The PDK used here is IHP SG13G2 with a modified .lib file: the timing, capacitance and power values were changed, while the .lef, .gds and wire RC files are unchanged. All results below are for the modified .lib, and differ from what the original PDK gives.

### src/rtl/znmi_mc_if.sv
// znmi_mc_if: bundle of request-source, Z80 bus and NMI control signals
// around the multi-source NMI controller.
//   master : request sources / Z80 side (drives strobes, requests, bus)
//   slave  : the controller (drives NMI pulse, NOP forcing, page mode)
// Signals:
//   zpos, zneg    Z80 clock rise/fall strobes (fclk domain)
//   int_start     one-fclk pulse at INT start
//   req, src_en   per-source request levels and capture enables
//   clr_nmi       one-fclk pulse, software exit request
//   rfsh_n, m1_n, mreq_n, a   Z80 bus
//   drive_00, in_nmi, gen_nmi, nmi_buf_clr, nmi_src, nmi_pend  controller outputs
interface znmi_mc_if #(
   parameter int NSRC = 4,
   parameter int IDW  = 3
);
   logic            zpos;
   logic            zneg;
   logic            int_start;
   logic [NSRC-1:0] req;
   logic [NSRC-1:0] src_en;
   logic            clr_nmi;
   logic            rfsh_n;
   logic            m1_n;
   logic            mreq_n;
   logic [15:0]     a;
   logic            drive_00;
   logic            in_nmi;
   logic            gen_nmi;
   logic            nmi_buf_clr;
   logic [IDW-1:0]  nmi_src;
   logic [NSRC-1:0] nmi_pend;

   modport master (
      output zpos, zneg, int_start, req, src_en, clr_nmi, rfsh_n, m1_n, mreq_n, a,
      input  drive_00, in_nmi, gen_nmi, nmi_buf_clr, nmi_src, nmi_pend
   );

   modport slave (
      input  zpos, zneg, int_start, req, src_en, clr_nmi, rfsh_n, m1_n, mreq_n, a,
      output drive_00, in_nmi, gen_nmi, nmi_buf_clr, nmi_src, nmi_pend
   );
endinterface

### src/rtl/znmi_mc.sv
// znmi_mc: multi-source NMI controller for the Z80 core.
// Latches rising edges of per-source request lines, arbitrates them by fixed
// priority (lowest index wins), fires immediately or at the next INT start
// depending on IMM_MASK, produces a PULSE_LEN-zpos NMI pulse, forces a NOP on
// the entry fetch and holds NMI page mode until software clears it and
// CLR_RFSH refresh cycles have passed.
// Ports:
//   fclk   system clock
//   rst_n  asynchronous active-low reset
//   bus    znmi_mc_if slave modport (sources, Z80 bus, controller outputs)
module znmi_mc #(
   parameter int              NSRC       = 4,
   parameter logic [NSRC-1:0] IMM_MASK   = 4'b1000,
   parameter int              PULSE_LEN  = 4,
   parameter logic [15:0]     ENTRY_ADDR = 16'h0066,
   parameter int              CLR_RFSH   = 2,
   parameter int              IDW        = 3
) (
   input  logic      fclk,
   input  logic      rst_n,
   znmi_mc_if.slave  bus
);

   typedef enum logic [1:0] {IDLE, ENTRY, ACTIVE, EXIT} state_t;

   state_t          state, state_nxt;

   logic [NSRC-1:0] req_r;
   logic [NSRC-1:0] pend;
   logic [NSRC-1:0] edge_set;
   logic [NSRC-1:0] elig;
   logic [NSRC-1:0] clr_mask;
   logic            any_elig;
   logic [IDW-1:0]  win;
   logic [IDW-1:0]  src_r;

   logic [3:0]      pcnt;
   logic [1:0]      rcnt;

   logic            m1_r, mreq_r, was_m1, was_m1_d, last_entry;
   logic            rfsh_z, rfsh_d, rfsh_fall;
   logic            entry_hit;

   logic            start, rload, rdec;

   // ---------------- request capture ----------------
   // src_en only gates the capture of new edges; already pending bits stay.
   assign edge_set = bus.req & ~req_r & bus.src_en;
   assign clr_mask = start ? ({{(NSRC-1){1'b0}}, 1'b1} << win) : '0;

   always_ff @(posedge fclk or negedge rst_n) begin
      if (!rst_n) begin
         req_r <= '0;
         pend  <= '0;
      end else begin
         req_r <= bus.req;
         // a fresh edge on the winning source in its start cycle is kept
         pend  <= (pend & ~clr_mask) | edge_set;
      end
   end

   // ---------------- arbitration ----------------
   // Non-immediate sources only qualify in an int_start cycle; pend is the
   // registered value, so an edge coinciding with int_start waits a frame.
   always_comb begin
      elig     = pend & (IMM_MASK | {NSRC{bus.int_start}});
      any_elig = |elig;
      win      = '0;
      for (int i = NSRC - 1; i >= 0; i--) begin
         if (elig[i]) win = IDW'(i);
      end
   end

   // ---------------- Z80 bus tracking ----------------
   assign entry_hit = (bus.a == ENTRY_ADDR);
   assign was_m1    = ~(m1_r | mreq_r);
   assign rfsh_fall = rfsh_d & ~rfsh_z;

   always_ff @(posedge fclk or negedge rst_n) begin
      if (!rst_n) begin
         m1_r       <= 1'b0;
         mreq_r     <= 1'b0;
         was_m1_d   <= 1'b0;
         last_entry <= 1'b0;
         rfsh_z     <= 1'b0;
         rfsh_d     <= 1'b0;
      end else begin
         if (bus.zpos) begin
            m1_r   <= bus.m1_n;
            rfsh_z <= bus.rfsh_n;
         end
         if (bus.zneg) mreq_r <= bus.mreq_n;
         rfsh_d   <= rfsh_z;
         was_m1_d <= was_m1;
         // remember whether the most recent opcode fetch was the NMI entry
         if (was_m1 && !was_m1_d) last_entry <= entry_hit;
      end
   end

   // ---------------- FSM ----------------
   always_ff @(posedge fclk or negedge rst_n) begin
      if (!rst_n) state <= IDLE;
      else        state <= state_nxt;
   end

   always_comb begin
      state_nxt = state;
      start     = 1'b0;
      rload     = 1'b0;
      rdec      = 1'b0;
      case (state)
         IDLE: begin
            if (any_elig) begin
               start     = 1'b1;
               state_nxt = ENTRY;
            end
         end
         ENTRY: begin
            // clr_nmi deliberately has no effect until the entry fetch is done
            if (rfsh_fall && last_entry) state_nxt = ACTIVE;
         end
         ACTIVE: begin
            if (bus.clr_nmi) begin
               rload     = 1'b1;
               state_nxt = EXIT;
            end
         end
         EXIT: begin
            if (bus.clr_nmi) begin
               rload = 1'b1;
            end else if (rfsh_fall) begin
               rdec = 1'b1;
               if (rcnt <= 2'd1) state_nxt = IDLE;
            end
         end
         default: state_nxt = IDLE;
      endcase
   end

   // ---------------- counters / source id ----------------
   always_ff @(posedge fclk or negedge rst_n) begin
      if (!rst_n) begin
         pcnt  <= '0;
         rcnt  <= '0;
         src_r <= '0;
      end else begin
         // load beats a coincident zpos so the pulse spans PULSE_LEN full strobes
         if (start)                         pcnt <= 4'(PULSE_LEN);
         else if (bus.zpos && pcnt != 4'd0) pcnt <= pcnt - 4'd1;

         if (rload)     rcnt <= 2'(CLR_RFSH);
         else if (rdec) rcnt <= rcnt - 2'd1;

         if (start) src_r <= win;
      end
   end

   // ---------------- outputs ----------------
   assign bus.gen_nmi     = (pcnt != 4'd0);
   assign bus.in_nmi      = (state == ACTIVE) || (state == EXIT);
   assign bus.drive_00    = (state == ENTRY) && !bus.m1_n && !bus.mreq_n && entry_hit;
   assign bus.nmi_buf_clr = (state == ENTRY) && last_entry;
   assign bus.nmi_src     = src_r;
   assign bus.nmi_pend    = pend;

endmodule

### src/flat_wrapper.sv
// flat-port wrapper written by rule: the top's interface ports become plain ports
module znmi_mc_flat 
#(
   parameter int              NSRC       = 4,
   parameter logic [NSRC-1:0] IMM_MASK   = 4'b1000,
   parameter int              PULSE_LEN  = 4,
   parameter logic [15:0]     ENTRY_ADDR = 16'h0066,
   parameter int              CLR_RFSH   = 2,
   parameter int              IDW        = 3
)
  (fclk, rst_n, bus_zpos, bus_zneg, bus_int_start, bus_req, bus_src_en, bus_clr_nmi, bus_rfsh_n, bus_m1_n, bus_mreq_n, bus_a, bus_drive_00, bus_in_nmi, bus_gen_nmi, bus_nmi_buf_clr, bus_nmi_src, bus_nmi_pend);
  znmi_mc_if #(.NSRC(NSRC), .IDW(IDW)) bus_i ();
  input  logic fclk;
  input  logic rst_n;
  input wire logic [$bits(bus_i.zpos)-1:0] bus_zpos;
  input wire logic [$bits(bus_i.zneg)-1:0] bus_zneg;
  input wire logic [$bits(bus_i.int_start)-1:0] bus_int_start;
  input wire logic [$bits(bus_i.req)-1:0] bus_req;
  input wire logic [$bits(bus_i.src_en)-1:0] bus_src_en;
  input wire logic [$bits(bus_i.clr_nmi)-1:0] bus_clr_nmi;
  input wire logic [$bits(bus_i.rfsh_n)-1:0] bus_rfsh_n;
  input wire logic [$bits(bus_i.m1_n)-1:0] bus_m1_n;
  input wire logic [$bits(bus_i.mreq_n)-1:0] bus_mreq_n;
  input wire logic [$bits(bus_i.a)-1:0] bus_a;
  output wire logic [$bits(bus_i.drive_00)-1:0] bus_drive_00;
  output wire logic [$bits(bus_i.in_nmi)-1:0] bus_in_nmi;
  output wire logic [$bits(bus_i.gen_nmi)-1:0] bus_gen_nmi;
  output wire logic [$bits(bus_i.nmi_buf_clr)-1:0] bus_nmi_buf_clr;
  output wire logic [$bits(bus_i.nmi_src)-1:0] bus_nmi_src;
  output wire logic [$bits(bus_i.nmi_pend)-1:0] bus_nmi_pend;
  assign bus_i.zpos = bus_zpos;
  assign bus_i.zneg = bus_zneg;
  assign bus_i.int_start = bus_int_start;
  assign bus_i.req = bus_req;
  assign bus_i.src_en = bus_src_en;
  assign bus_i.clr_nmi = bus_clr_nmi;
  assign bus_i.rfsh_n = bus_rfsh_n;
  assign bus_i.m1_n = bus_m1_n;
  assign bus_i.mreq_n = bus_mreq_n;
  assign bus_i.a = bus_a;
  assign bus_drive_00 = bus_i.drive_00;
  assign bus_in_nmi = bus_i.in_nmi;
  assign bus_gen_nmi = bus_i.gen_nmi;
  assign bus_nmi_buf_clr = bus_i.nmi_buf_clr;
  assign bus_nmi_src = bus_i.nmi_src;
  assign bus_nmi_pend = bus_i.nmi_pend;
  znmi_mc #(.NSRC(NSRC), .IMM_MASK(IMM_MASK), .PULSE_LEN(PULSE_LEN), .ENTRY_ADDR(ENTRY_ADDR), .CLR_RFSH(CLR_RFSH), .IDW(IDW)) u_core (.fclk(fclk), .rst_n(rst_n), .bus(bus_i));
endmodule
### config.mk
export PLATFORM = ihp-sg13g2
export DESIGN_NAME = znmi_mc_flat
export DESIGN_NICKNAME = d
export VERILOG_FILES = /design/src/rtl/znmi_mc_if.sv /design/src/rtl/znmi_mc.sv /design/src/flat_wrapper.sv
export SDC_FILE = /design/constraint.sdc
export NUM_CORES = 1
export LEC_CHECK = 0
export ABC_AREA = 0
export CAP_MARGIN = 15
export CORE_MARGIN = 22
export CORE_UTILIZATION = 40
export DETAILED_ROUTE_END_ITERATION = 10
export DONT_BUFFER_PORTS = 1
export GPL_TIMING_DRIVEN = 0
export HOLD_SLACK_MARGIN = 0.06
export LIB_FILES = /design/modified/sg13g2_stdcell_typ_1p20V_25C.lib
export MAX_ROUTING_LAYER = Metal4
export PLACE_DENSITY = 0.58
export RECOVER_POWER = 100
export SLEW_MARGIN = 10
export SYNTH_ARGS = -nofsm -noshare
export SYNTH_HDL_FRONTEND = slang
export SYNTH_SLANG_ARGS = --single-unit
export TNS_END_PERCENT = 1
### constraint.sdc
create_clock -name fclk -period 1.31 [get_ports fclk]
set_input_delay 0.0655 -clock fclk [delete_from_list [all_inputs] [get_ports fclk]]
set_output_delay 0.0655 -clock fclk [all_outputs]
set_load 0.05 [all_outputs]
### ihp-sg13g2_excerpts/config.mk
# From ihp-sg13g2/config.mk (excerpt)
# The design's config.mk overrides what is set with ?=.
export DONT_USE_CELLS += \
sg13g2_lgcp_1 \
sg13g2_sighold \
sg13g2_slgcp_1 \
sg13g2_dfrbp_2
export IO_PLACER_V ?= Metal2
export IO_PLACER_H ?= Metal3
export CORE_MARGIN ?= 17.5
export PLACE_DENSITY ?= 0.65
export MIN_ROUTING_LAYER    ?= Metal2
export MAX_ROUTING_LAYER    ?= Metal5
### ihp-sg13g2_excerpts/tech.lef
# From ihp-sg13g2/lef/sg13g2_tech.lef (excerpt)
LAYER Metal2
  TYPE ROUTING ;
  DIRECTION VERTICAL ;
  PITCH 0.48 ;
  WIDTH 0.20 ;
END Metal2
LAYER Metal3
  TYPE ROUTING ;
  DIRECTION HORIZONTAL ;
  PITCH 0.42 ;
  WIDTH 0.20 ;
END Metal3
LAYER Metal4
  TYPE ROUTING ;
  DIRECTION VERTICAL ;
  PITCH 0.48 ;
  WIDTH 0.20 ;
END Metal4
LAYER Metal5
  TYPE ROUTING ;
  DIRECTION HORIZONTAL ;
  PITCH 0.42 ;
  WIDTH 0.20 ;
END Metal5
# From ihp-sg13g2/lef/sg13g2_stdcell.lef (excerpt)
SITE CoreSite
  CLASS CORE ;
  SIZE 0.48 BY 3.78 ;
END CoreSite
### ihp-sg13g2_excerpts/setRC.tcl
# From ihp-sg13g2/setRC.tcl (excerpt)
# kohm/um and pF/um, for estimates until the routed wires are extracted.
set_layer_rc -layer Metal2 -resistance 2.53519E-03 -capacitance 1.69121E-04
set_layer_rc -layer Metal3 -resistance 1.54329E-03 -capacitance 1.82832E-04
set_layer_rc -layer Metal4 -resistance 6.31424E-04 -capacitance 1.66454E-04
set_layer_rc -layer Metal5 -resistance 6.84051E-04 -capacitance 8.57431E-05
set_wire_rc -signal -resistance 2.07259E-03 -capacitance 1.73072E-04
set_wire_rc -clock -resistance 2.48603E-03 -capacitance 1.44812E-04
### ihp-sg13g2_excerpts/modified/cells.lib
/* modified .lib (not the original values) */
/* Excerpt of the modified library that the flow read. Cells: for some kinds of gate, the type with
   the most instances after synthesis (run 1). It also covers part of the worst setup path after
   synthesis (run 1). Delay tables are given for some arcs of that path, cut to the rows and columns
   near its slews and loads. Further tables are examples, with their first few index points only.
   Everything else is left out. */
/* /design/modified/sg13g2_stdcell_typ_1p20V_25C.lib (modified) */
library (sg13g2_stdcell_typ_1p20V_25C) {
  delay_model : table_lookup;
  capacitive_load_unit (1,pf);
  leakage_power_unit : "1pW";
  time_unit : "1ns";
  voltage_unit : "1V";
  input_threshold_pct_fall : 50;
  input_threshold_pct_rise : 50;
  nom_voltage : 1.2;
  output_threshold_pct_fall : 50;
  output_threshold_pct_rise : 50;
  slew_lower_threshold_pct_fall : 20;
  slew_lower_threshold_pct_rise : 20;
  slew_upper_threshold_pct_fall : 80;
  slew_upper_threshold_pct_rise : 80;
  power_lut_template (POWER_7x7ds1) {
    variable_1 : input_transition_time;
    variable_2 : total_output_net_capacitance;
  }
  lu_table_template (TIMING_DELAY_7x7ds1) {
    variable_1 : input_net_transition;
    variable_2 : total_output_net_capacitance;
  }
  power_lut_template (passive_POWER_7x1ds1) {
    variable_1 : input_transition_time;
  }
  cell (sg13g2_a21oi_1) {
    area : 9.072;
    cell_leakage_power : 92.7264;
    pin (Y) {
      direction : "output";
      function : "!((A1*A2)+B1)";
      timing () {
        related_pin : "A1";
        timing_sense : negative_unate;
        timing_type : combinational;
        cell_rise (TIMING_DELAY_7x7ds1) {
          index_1 ("0.0186, 0.0966");
          index_2 ("0.001, 0.0234, 0.039");
          values ( \
            "0.0675507, 0.257332, 0.38698", \
            "0.104613, 0.304073, 0.434331" \
          );
        }
      }
    }
    pin (A1) {
      direction : "input";
      capacitance : 0.00319476;
    }
    pin (A2) {
      direction : "input";
      capacitance : 0.00323246;
    }
    pin (B1) {
      direction : "input";
      capacitance : 0.00305099;
    }
  }
  cell (sg13g2_and4_1) {
    area : 14.5152;
    cell_leakage_power : 106.336;
    pin (X) {
      direction : "output";
      function : "(A*B*C*D)";
      timing () {
        related_pin : "A";
        timing_sense : positive_unate;
        timing_type : combinational;
        cell_rise (TIMING_DELAY_7x7ds1) {
          index_1 ("0.0186, 0.0966");
          index_2 ("0.001, 0.0234, 0.039");
          values ( \
            "0.13085, 0.226147, 0.278551", \
            "0.165439, 0.261525, 0.313835" \
          );
        }
      }
    }
    pin (A) {
      direction : "input";
      capacitance : 0.00253565;
    }
    pin (B) {
      direction : "input";
      capacitance : 0.0026705;
    }
    pin (C) {
      direction : "input";
      capacitance : 0.00266557;
    }
    pin (D) {
      direction : "input";
      capacitance : 0.00267409;
    }
  }
  cell (sg13g2_buf_1) {
    area : 7.2576;
    cell_leakage_power : 93.7694;
    pin (X) {
      direction : "output";
      function : "A";
      timing () {
        related_pin : "A";
        timing_sense : positive_unate;
        timing_type : combinational;
        cell_rise (TIMING_DELAY_7x7ds1) {
          index_1 ("0.0186, 0.0966");
          index_2 ("0.001, 0.0234");
          values ( \
            "0.0467188, 0.108396", \
            "0.0779958, 0.140274" \
          );
        }
      }
    }
    pin (A) {
      direction : "input";
      capacitance : 0.00242183;
    }
  }
  cell (sg13g2_dfrbpq_1) {
    area : 48.9888;
    cell_leakage_power : 296.099;
    pin (Q) {
      direction : "output";
      function : "IQ";
      timing () {
        related_pin : "CLK";
        timing_sense : non_unate;
        timing_type : rising_edge;
        cell_fall (TIMING_DELAY_7x7ds1) {
          index_1 ("0.0186, 0.0966");
          index_2 ("0.039, 0.0648, 0.108");
          values ( \
            "0.299789, 0.370057, 0.487637", \
            "0.346372, 0.416602, 0.533997" \
          );
        }
      }
    }
    pin (CLK) {
      direction : "input";
      capacitance : 0.00240962;
      internal_power () {
        rise_power (passive_POWER_7x1ds1) {
          index_1 ("0.0186, 0.0966, 0.174");
          values ( \
            "0.0102735, 0.00991427, 0.00993882" \
          );
        }
      }
    }
    pin (D) {
      direction : "input";
      capacitance : 0.00123507;
    }
    pin (RESET_B) {
      direction : "input";
      capacitance : 0.00442539;
    }
    ff (IQ,IQN) {
      clear : "RESET_B'";
      clocked_on : "CLK";
      next_state : "D";
    }
  }
  cell (sg13g2_inv_1) {
    area : 5.4432;
    cell_leakage_power : 34.0217;
    pin (Y) {
      direction : "output";
      function : "!(A)";
      timing () {
        related_pin : "A";
        timing_sense : negative_unate;
        timing_type : combinational;
        cell_rise (TIMING_DELAY_7x7ds1) {
          index_1 ("0.174, 0.3294, 0.6408");
          index_2 ("0.001, 0.0234, 0.039");
          values ( \
            "0.0420404, 0.136876, 0.179551", \
            "0.0522325, 0.181124, 0.234952", \
            "0.0641924, 0.245386, 0.317959" \
          );
        }
      }
    }
    pin (A) {
      direction : "input";
      capacitance : 0.00321154;
    }
  }
  cell (sg13g2_mux2_1) {
    area : 18.144;
    cell_leakage_power : 113.316;
    pin (X) {
      direction : "output";
      function : "(!S*A0)+(S*A1)";
      timing () {
        related_pin : "A0";
        timing_sense : positive_unate;
        timing_type : combinational;
        cell_rise (TIMING_DELAY_7x7ds1) {
          index_1 ("0.0186, 0.0966");
          index_2 ("0.001, 0.0234");
          values ( \
            "0.108867, 0.206182", \
            "0.157805, 0.255578" \
          );
        }
      }
      internal_power () {
        related_pin : "S";
        rise_power (POWER_7x7ds1) {
          index_1 ("0.0186, 0.0966, 0.174");
          index_2 ("0.001, 0.0234");
          values ( \
            "0.0118906, 0.0123892", \
            "0.0117709, 0.0122442", \
            "0.01173, 0.0121106" \
          );
        }
      }
    }
    pin (A0) {
      direction : "input";
      capacitance : 0.00208541;
    }
    pin (A1) {
      direction : "input";
      capacitance : 0.00216346;
    }
    pin (S) {
      direction : "input";
      capacitance : 0.00378773;
    }
  }
  cell (sg13g2_nand2_1) {
    area : 7.2576;
    cell_leakage_power : 42.2477;
    pin (Y) {
      direction : "output";
      function : "!(A*B)";
      timing () {
        related_pin : "B";
        timing_sense : negative_unate;
        timing_type : combinational;
        cell_fall (TIMING_DELAY_7x7ds1) {
          index_1 ("0.0186, 0.0966");
          index_2 ("0.001, 0.0234");
          values ( \
            "0.0329572, 0.120485", \
            "0.0561127, 0.155156" \
          );
        }
      }
    }
    pin (A) {
      direction : "input";
      capacitance : 0.00279935;
    }
    pin (B) {
      direction : "input";
      capacitance : 0.00288878;
    }
  }
  cell (sg13g2_nor2_1) {
    area : 7.2576;
    cell_leakage_power : 66.3388;
    pin (Y) {
      direction : "output";
      function : "!(A+B)";
    }
    pin (A) {
      direction : "input";
      capacitance : 0.00252376;
    }
    pin (B) {
      direction : "input";
      capacitance : 0.00242282;
    }
  }
  cell (sg13g2_nor4_1) {
    area : 10.8864;
    pin (Y) {
      direction : "output";
      function : "!(A+B+C+D)";
      timing () {
        related_pin : "D";
        timing_sense : negative_unate;
        timing_type : combinational;
        cell_rise (TIMING_DELAY_7x7ds1) {
          index_1 ("0.0186, 0.0966, 0.174");
          index_2 ("0.039, 0.0648, 0.108");
          values ( \
            "0.487406, 0.769223, 1.24061", \
            "0.511895, 0.794596, 1.26645", \
            "0.536955, 0.819677, 1.29199" \
          );
        }
      }
    }
    pin (A) {
      direction : "input";
      capacitance : 0.002479;
    }
    pin (B) {
      direction : "input";
      capacitance : 0.00249249;
    }
    pin (C) {
      direction : "input";
      capacitance : 0.00246703;
    }
    pin (D) {
      direction : "input";
      capacitance : 0.00235105;
    }
  }
  cell (sg13g2_o21ai_1) {
    area : 9.072;
    cell_leakage_power : 67.1192;
    pin (Y) {
      direction : "output";
      function : "!((A1+A2)*B1)";
      timing () {
        related_pin : "A1";
        timing_sense : negative_unate;
        timing_type : combinational;
        cell_rise (TIMING_DELAY_7x7ds1) {
          index_1 ("0.0186, 0.0966");
          index_2 ("0.001, 0.0234, 0.039");
          values ( \
            "0.0761993, 0.254935, 0.377322", \
            "0.108697, 0.291876, 0.414586" \
          );
        }
      }
      internal_power () {
        related_pin : "B1";
        rise_power (POWER_7x7ds1) {
          index_1 ("0.0186, 0.0966");
          index_2 ("0.001, 0.0234");
          values ( \
            "0.00184697, 0.00240706", \
            "0.00167971, 0.00214965" \
          );
        }
      }
    }
    pin (A1) {
      direction : "input";
      capacitance : 0.00340527;
    }
    pin (A2) {
      direction : "input";
      capacitance : 0.00337401;
    }
    pin (B1) {
      direction : "input";
      capacitance : 0.00324173;
    }
  }
  cell (sg13g2_or2_2) {
    area : 10.8864;
    cell_leakage_power : 94.1466;
    pin (X) {
      direction : "output";
      function : "(A+B)";
      timing () {
        related_pin : "A";
        timing_sense : positive_unate;
        timing_type : combinational;
        cell_rise (TIMING_DELAY_7x7ds1) {
          index_1 ("0.0186, 0.0966");
          index_2 ("0.001, 0.0468");
          values ( \
            "0.0719036, 0.149242", \
            "0.116772, 0.19494" \
          );
        }
      }
    }
    pin (A) {
      direction : "input";
      capacitance : 0.00223504;
    }
    pin (B) {
      direction : "input";
      capacitance : 0.0020781;
    }
  }
  cell (sg13g2_tielo) {
    area : 7.2576;
    cell_leakage_power : 36.4442;
    pin (L_LO) {
      direction : "output";
      function : "0";
    }
  }
}
The following results are with the modified .lib, not the original.
---- Cells and area after synthesis (run 1), for the excerpt's cell types ----
cells by type
  cell type         count  area (µm²)
  dfrbpq_1          24     1175.7
  nand2_1           10     72.6
  o21ai_1           9      81.6
  nor2_1            9      65.3
  inv_1             7      38.1
  mux2_1            5      90.7
  nor4_1            5      54.4
  a21oi_1           5      45.4
  and4_1            2      29.0
  or2_2             2      21.8
  buf_1             1      7.3
  tielo             1      7.3
  other types (15)  32     335.6
  total             112    2024.8

---- Slew, load and delay along the worst setup path after synthesis (run 1) ----
No wires, ideal clock.
launch
  path kind ............................... register to output
  clock arrival at the launching flip-flop .. 0.0000 ns
arc by arc
  cell type  arc       edges         input transition (ns)  fanout  load capacitance (pF)  cell delay (ns)
  dfrbpq_1   CLK to Q  rise to fall  0.0000                 8       0.0677                 0.3667
  inv_1      A to Y    fall to rise  0.2590                 4       0.0122                 0.1041
  nand2_1    B to Y    rise to fall  0.0849                 2       0.0046                 0.0684
  nor4_1     D to Y    fall to rise  0.0505                 1       0.0500                 0.6177
at the end point
  arrival ................................. 1.1570 ns
  data required time ...................... 1.2445 ns
  setup slack ............................. 0.0875 ns

The following results are with the modified .lib, not the original.
==> results of run 1 <==
-- Yosys cell counts --
library cell,count,share of area
dfrbpq_1,24,0.58
nand2_1,10,0.036
nor2_1,9,0.032
o21ai_1,9,0.040
inv_1,7,0.019
nand2b_1,6,0.027
a21oi_1,5,0.022
mux2_1,5,0.045
nor3_1,5,0.022
nor4_1,5,0.027
nor2b_1,4,0.018
a21o_1,3,0.019
nand3b_1,3,0.019
and4_1,2,0.014
or2_1,2,0.0090
or2_2,2,0.011
a21oi_2,1,0.0072
a22oi_1,1,0.0054
and2_1,1,0.0045
and3_1,1,0.0063
buf_1,1,0.0036
nand3_1,1,0.0045
nand4_1,1,0.0054
nor2_2,1,0.0054
or3_1,1,0.0063
or4_1,1,0.0072
tielo,1,0.0036
-- critical path: stages, from the launching register on --
cell and delay (ns):
dfrbpq_2 0.35, or3_1 0.19, a21oi_2 0.11, nor2_2 0.14
mux2_1 0.25
-- layer usage --
metal   share of wire  up-vias  GRT usage
Metal2           0.61      398      0.118
Metal3           0.39       12     0.0594
Metal5              0        -          -
Metal1              -      450          -
Metal4         0.0078        0          0
-- path summary, 6_finish.rpt --
check / slack, ns / depth (start not counted) / to
worst max-delay path: 0.10 / 4 / u_core.bus.nmi_src[0]
worst min-delay path: 0.06 / 2 / u_core.pcnt[0]
worst max register to register: 0.10 / 4 / u_core.bus.nmi_src[0]
worst min register to register: 0.28 / 0 / u_core.rfsh_d
max in group asynchronous: 0.57 / 3 / u_core.mreq_r
min in group asynchronous: 0.60 / 3 / u_core.req_r[3]
-- final cells by class --
type                            count  area [sq um]
Fill cell                         286          2520
Sequential cell                    24          1180
Multi-Input combinational cell     79           807
Timing Repair Buffer               15           200
Clock buffer                        5          72.6
Inverter                            7          38.1
Buffer                              1          7.26
Tie cell                            1          7.26
-- timing repair --
action,CTS,global route
gates resized for setup,4,1
pin swaps,0,1
hold buffers,10,0
setup buffers,0,0
endpoints found under the hold margin,36,0
endpoints found under the setup margin,2,2
-- sequential cells by signal, indices dropped and copies added (netlist names) --
name                 flops
u_core.last_entry        1
u_core.m1_r              1
u_core.req_r             4
u_core.was_m1_d          1
u_core.mreq_r            1
u_core.pcnt              4
u_core.bus.nmi_src       2
u_core.state             2
u_core.rfsh_z            1
u_core.bus.nmi_pend      4
u_core.rcnt              2
u_core.rfsh_d            1
-- kinds of logic after synthesis --
group                  count (synthesis)  share of synthesized area
and+or+nand+nor                       55                      0.254
DFF                                   24                      0.581
AOI/OAI and AO/OA                     19                     0.0941
buffers and inverters                  8                     0.0224
muxes                                  5                     0.0448
other                                  1                    0.00358
-- power by group through the flow --
stage / clock network [mW] / registers (mW) / logic, mW
after floorplan: 0 / 1.37 / 0.281
after global placement: 0 / 1.41 / 0.319
after detailed placement: 0 / 1.41 / 0.327
after CTS: 0.336 / 1.41 / 0.362
after global routing: 0.360 / 1.43 / 0.406
final: 0.321 / 1.41 / 0.361
==> impl_metrics.csv, run 1 <==
group,metric,value,unit
run_status,status,"finished, final reports clean",
pwr,power_switching,0.576,mW
synth,synth_nets,145,
clock_tree,cts.sinks,24,
grt,grt_pass1_vias,878,
min_path,hold_path_startpoint,"bus_zpos",
sta,slew_headroom,0.820,
min_path,worstHoldPathType,"in2reg",
sta,fin_tns_setup,0,ns
layout,layout-drive-gt1-share,0.106,
placement,pre_cts_slack,-0.0901,ns
setup_path,startpoint,"u_core.bus.nmi_pend[0]",
clock_tree,cts_tree,"done",
detailed_routing,firstDrtPassIters,4,
synth,ys_types,27,
synth,synth_seq_area_share,0.581,
die,rows,18,
pwr,power,2.09,mW
clock_tree,clk_pin_slew,0.04,ns
detailed_routing,ant_nets,0,
sta,fin_skew,0.00112,ns
die,taps,0,
layout,final_nets,167,
setup_path,r2r_start,"u_core.bus.nmi_pend[0]",
sta,fin_crit,1.21,ns
layout,finish.instance_area,2320,sq um
run,drv_cap,0,
synth,synth_seq_cells,24,
setup_path,path_max_fanout,6,
layout,fin_util,0.479,
pwr,pwr-share-seq,0.674,
layout,antenna_cells,0,
sta,maxSlewViolCount,0,
detailed_routing,routed-wl-metal3,1.49,mm
clock_tree,cts_inserted_buffers,5,
grt,grt_start_max_net_pins,25,
detailed_routing,metal2_length,2.34,mm
sta,finalCritPeriodShare,0.923,
pwr,powerDensity,903,nW/um^2
grt,track_usage,0.0591,
setup_path,cp-start-kind,"flip-flop",
clock_tree,clk_path_buf_depth,2,
pwr,p_int,1.51,mW
sta,finalHoldViolations,0,
layout,mostFrequentLayoutCells,"dfrbpq_1, nand2_1, dlygate4sd3_1",
sta,finalWorstSetupSlack,0.101,ns
detailed_routing,vias_per_cell,6.52,
clock_tree,insertion_delay,0.18,ns
pwr,combPwrFrac,0.173,
detailed_routing,routed_wl,3.86,mm
setup_path,cp.required,1.34,ns
clock_tree,clock_tree.root_cell,"buf_4",
pwr,p_clk_frac,0.154,
detailed_routing,detail_route.wl_per_cell,29.2,um
die,fp.coreArea,4830,sq um
die,die_w,115,um
grt,grt_pass1_wl,5.75,mm
detailed_routing,drtIter0Drc,49,
synth,synth_cells,112,
synth,postSynthAreaPerCell,18.1,sq um
synth,yosys_warnings,1,
setup_path,path_class,"reg2reg",
synth,synth_area,2020,sq um
pwr,peakVddDrop,5190,uV
setup_path,worstSetupEndpointType,"flip-flop",
sta,hold_ws,0.0633,ns
sta,fmax,827,MHz
pwr,swShare,0.276,
setup_path,crit_arrival,1.24,ns
die,die_area,13300,sq um
placement,numPortBuffers,0,
layout,final_common_cell,"dfrbpq_1",
pwr,leakage,107,nW
die,start_util,0.419,
die,die_h,115,um
sta,rsz0062_at_grt,"false",
detailed_routing,route.detailed.drc,0,
sta,final-setup-viol-count,0,
detailed_routing,vias,860,
placement,placed_cell_area,2020,sq um
placement,hpwl,2.95,mm
layout,stdcell_count,132,
layout,syn2layout_area_growth,14.3,%
sta,drv_fanout,0,
grt,antenna_found_initial,0,
detailed_routing,metal4_length,30,um
grt,grt-ovfl-total,0,
sta,worst_pin_slew,0.452,ns
die,io_pins,44,
clock_tree,cts-htree-levels,2,
placement,post-place-cells,112,
placement,place_congestion,0.586,
No activity file was read; power rests on OpenSTA's default activity.
==> inputs of run 2 (changes only) <==
- CORE_MARGIN: 22 -> 24
- SLEW_MARGIN: 10 -> 5
The following results are with the modified .lib, not the original.
==> run 2 against run 1 <==
Effect of this change:
- combinational power rose by 2%
- register-to-register slack is essentially flat
- worst setup slack worse by 0.043 ns
- largest power group unchanged
- fmax decreased by 3.4%
- critical path depth decreased by 1
- clock power increased by 2%
- sequential power barely moved
- via count unchanged
- hold slack gained 0.0041 ns
==> impl_metrics.csv, run 2 (synthesis gave the netlist of run 1 again) <==
group,metric,value,unit
sta,final-setup-viol-count,0,
detailed_routing,vias_per_cell,6.42,
grt,antenna_found_initial,0,
placement,numPortBuffers,0,
detailed_routing,drtIter0Drc,57,
clock_tree,cts_inserted_buffers,5,
clock_tree,insertion_delay,0.18,ns
pwr,powerDensity,894,nW/um^2
layout,mostFrequentLayoutCells,"dfrbpq_1, dlygate4sd3_1, nand2_1",
setup_path,worstSetupEndpointType,"output pin",
die,die_w,119,um
layout,finish.instance_area,2360,sq um
pwr,peakVddDrop,6020,uV
sta,fmax,798,MHz
detailed_routing,detail_route.wl_per_cell,30.7,um
die,start_util,0.419,
sta,drv_fanout,0,
run_status,status,"finished, final reports clean",
sta,maxSlewViolCount,0,
clock_tree,cts.sinks,24,
die,taps,0,
grt,grt_start_max_net_pins,25,
grt,grt_pass1_vias,917,
clock_tree,clock_tree.root_cell,"buf_4",
die,rows,18,
detailed_routing,firstDrtPassIters,4,
clock_tree,clk_path_buf_depth,2,
setup_path,path_class,"reg2out",
setup_path,r2r_slack,0.11,ns
sta,worst_pin_slew,0.487,ns
layout,final_nets,169,
setup_path,path_max_fanout,8,
die,fp.coreArea,4830,sq um
die,io_pins,44,
setup_path,path_delay_family,"simple AND/OR/NAND/NOR gates",
layout,layout-drive-gt1-share,0.104,
setup_path,crit_arrival,1.19,ns
detailed_routing,routed_wl,4.11,mm
die,die_area,14200,sq um
sta,finalWorstSetupSlack,0.0576,ns
grt,grt-ovfl-total,0,
detailed_routing,ant_nets,0,
detailed_routing,route.detailed.drc,0,
sta,fin_crit,1.25,ns
setup_path,cp-start-kind,"flip-flop",
clock_tree,cts-htree-levels,2,
placement,pre_cts_slack,-0.108,ns
sta,slew_headroom,0.806,
clock_tree,cts_tree,"done",
clock_tree,clk_pin_slew,0.04,ns
placement,placed_cell_area,2020,sq um
layout,syn2layout_area_growth,16.4,%
sta,finalCritPeriodShare,0.956,
setup_path,cp.required,1.24,ns
sta,finalHoldViolations,0,
setup_path,max_stage_delay,0.44,ns
grt,track_usage,0.0558,
grt,grt_pass1_wl,6.03,mm
setup_path,cp_slowest_cell,"nor4_2",
layout,final_common_cell,"dfrbpq_1",
run,drv_cap,0,
detailed_routing,vias,860,
setup_path,critPathBufInv,1,
setup_path,crit_chain,"inv_1, nand2_1, nor4_2",
placement,place_congestion,0.591,
sta,fin_skew,0.00226,ns
die,die_h,119,um
placement,hpwl,3.06,mm
min_path,worstHoldPathType,"in2reg",
pwr,power,2.11,mW
layout,antenna_cells,0,
pwr,leakage,106,nW
run 2: cell count changes in the layout (fill, tap and decap cells not counted), sizes merged:
cell,before,now
buf,11,10
dlygate4sd3,10,13
run 2: power by group:
part,internal [mW],switching (mW),total (mW)
clock network,0.184,0.145,0.329
registers,1.14,0.263,1.41
logic,0.190,0.179,0.370
total,1.52,0.587,2.11
run 2: final timing paths:
check,startpoint,endpoint,depth (start not counted)
max reg2reg,u_core.bus.nmi_pend[0],u_core.bus.nmi_src[0],4
min reg2reg,u_core.rfsh_z,u_core.rfsh_d,0
max in group asynchronous,rst_n,u_core.bus.nmi_pend[2],3
min,bus_clr_nmi,u_core.state[1],2
min in group asynchronous,rst_n,u_core.req_r[1],2
max,u_core.state[1],bus_drive_00,3
run 2: cell type report:
class,count,area (sq um)
repair buffers,17,241
inverters,7,38.1
flip-flops and latches,24,1180
fillers,287,2480
plain buffers,1,7.26
clock buffers,5,72.6
multi-input cells,79,807
tie cells,1,7.26
run 2: repair_timing:
item,CTS,global route
setup endpoints to repair,2,4
setup buffers,0,0
hold buffers,10,3
pin swaps,0,1
resized for setup,3,2
endpoints found under the hold margin,35,3
run 2: per-layer routing:
metal   part of all wire  wire length, um  track usage  vias to the layer above
Metal4             0.011               47            0                        0
Metal1                 -                -            -                      451
Metal3              0.39             1610       0.0631                       10
Metal2              0.60             2450        0.102                      399
Metal5                 0                0            -                        -
run 2: through the flow:
step	hold slack (ns)	utilization	TNS, ns	cells
after floorplan	0.105	-	0	112
after global placement	0.106	0.419	-0.140	112
after detailed placement	0.106	0.419	-0.164	112
after CTS	0.0610	0.471	-0.0257	127
after global routing	0.0603	0.488	-0.0161	134
final	0.0674	0.488	0	134
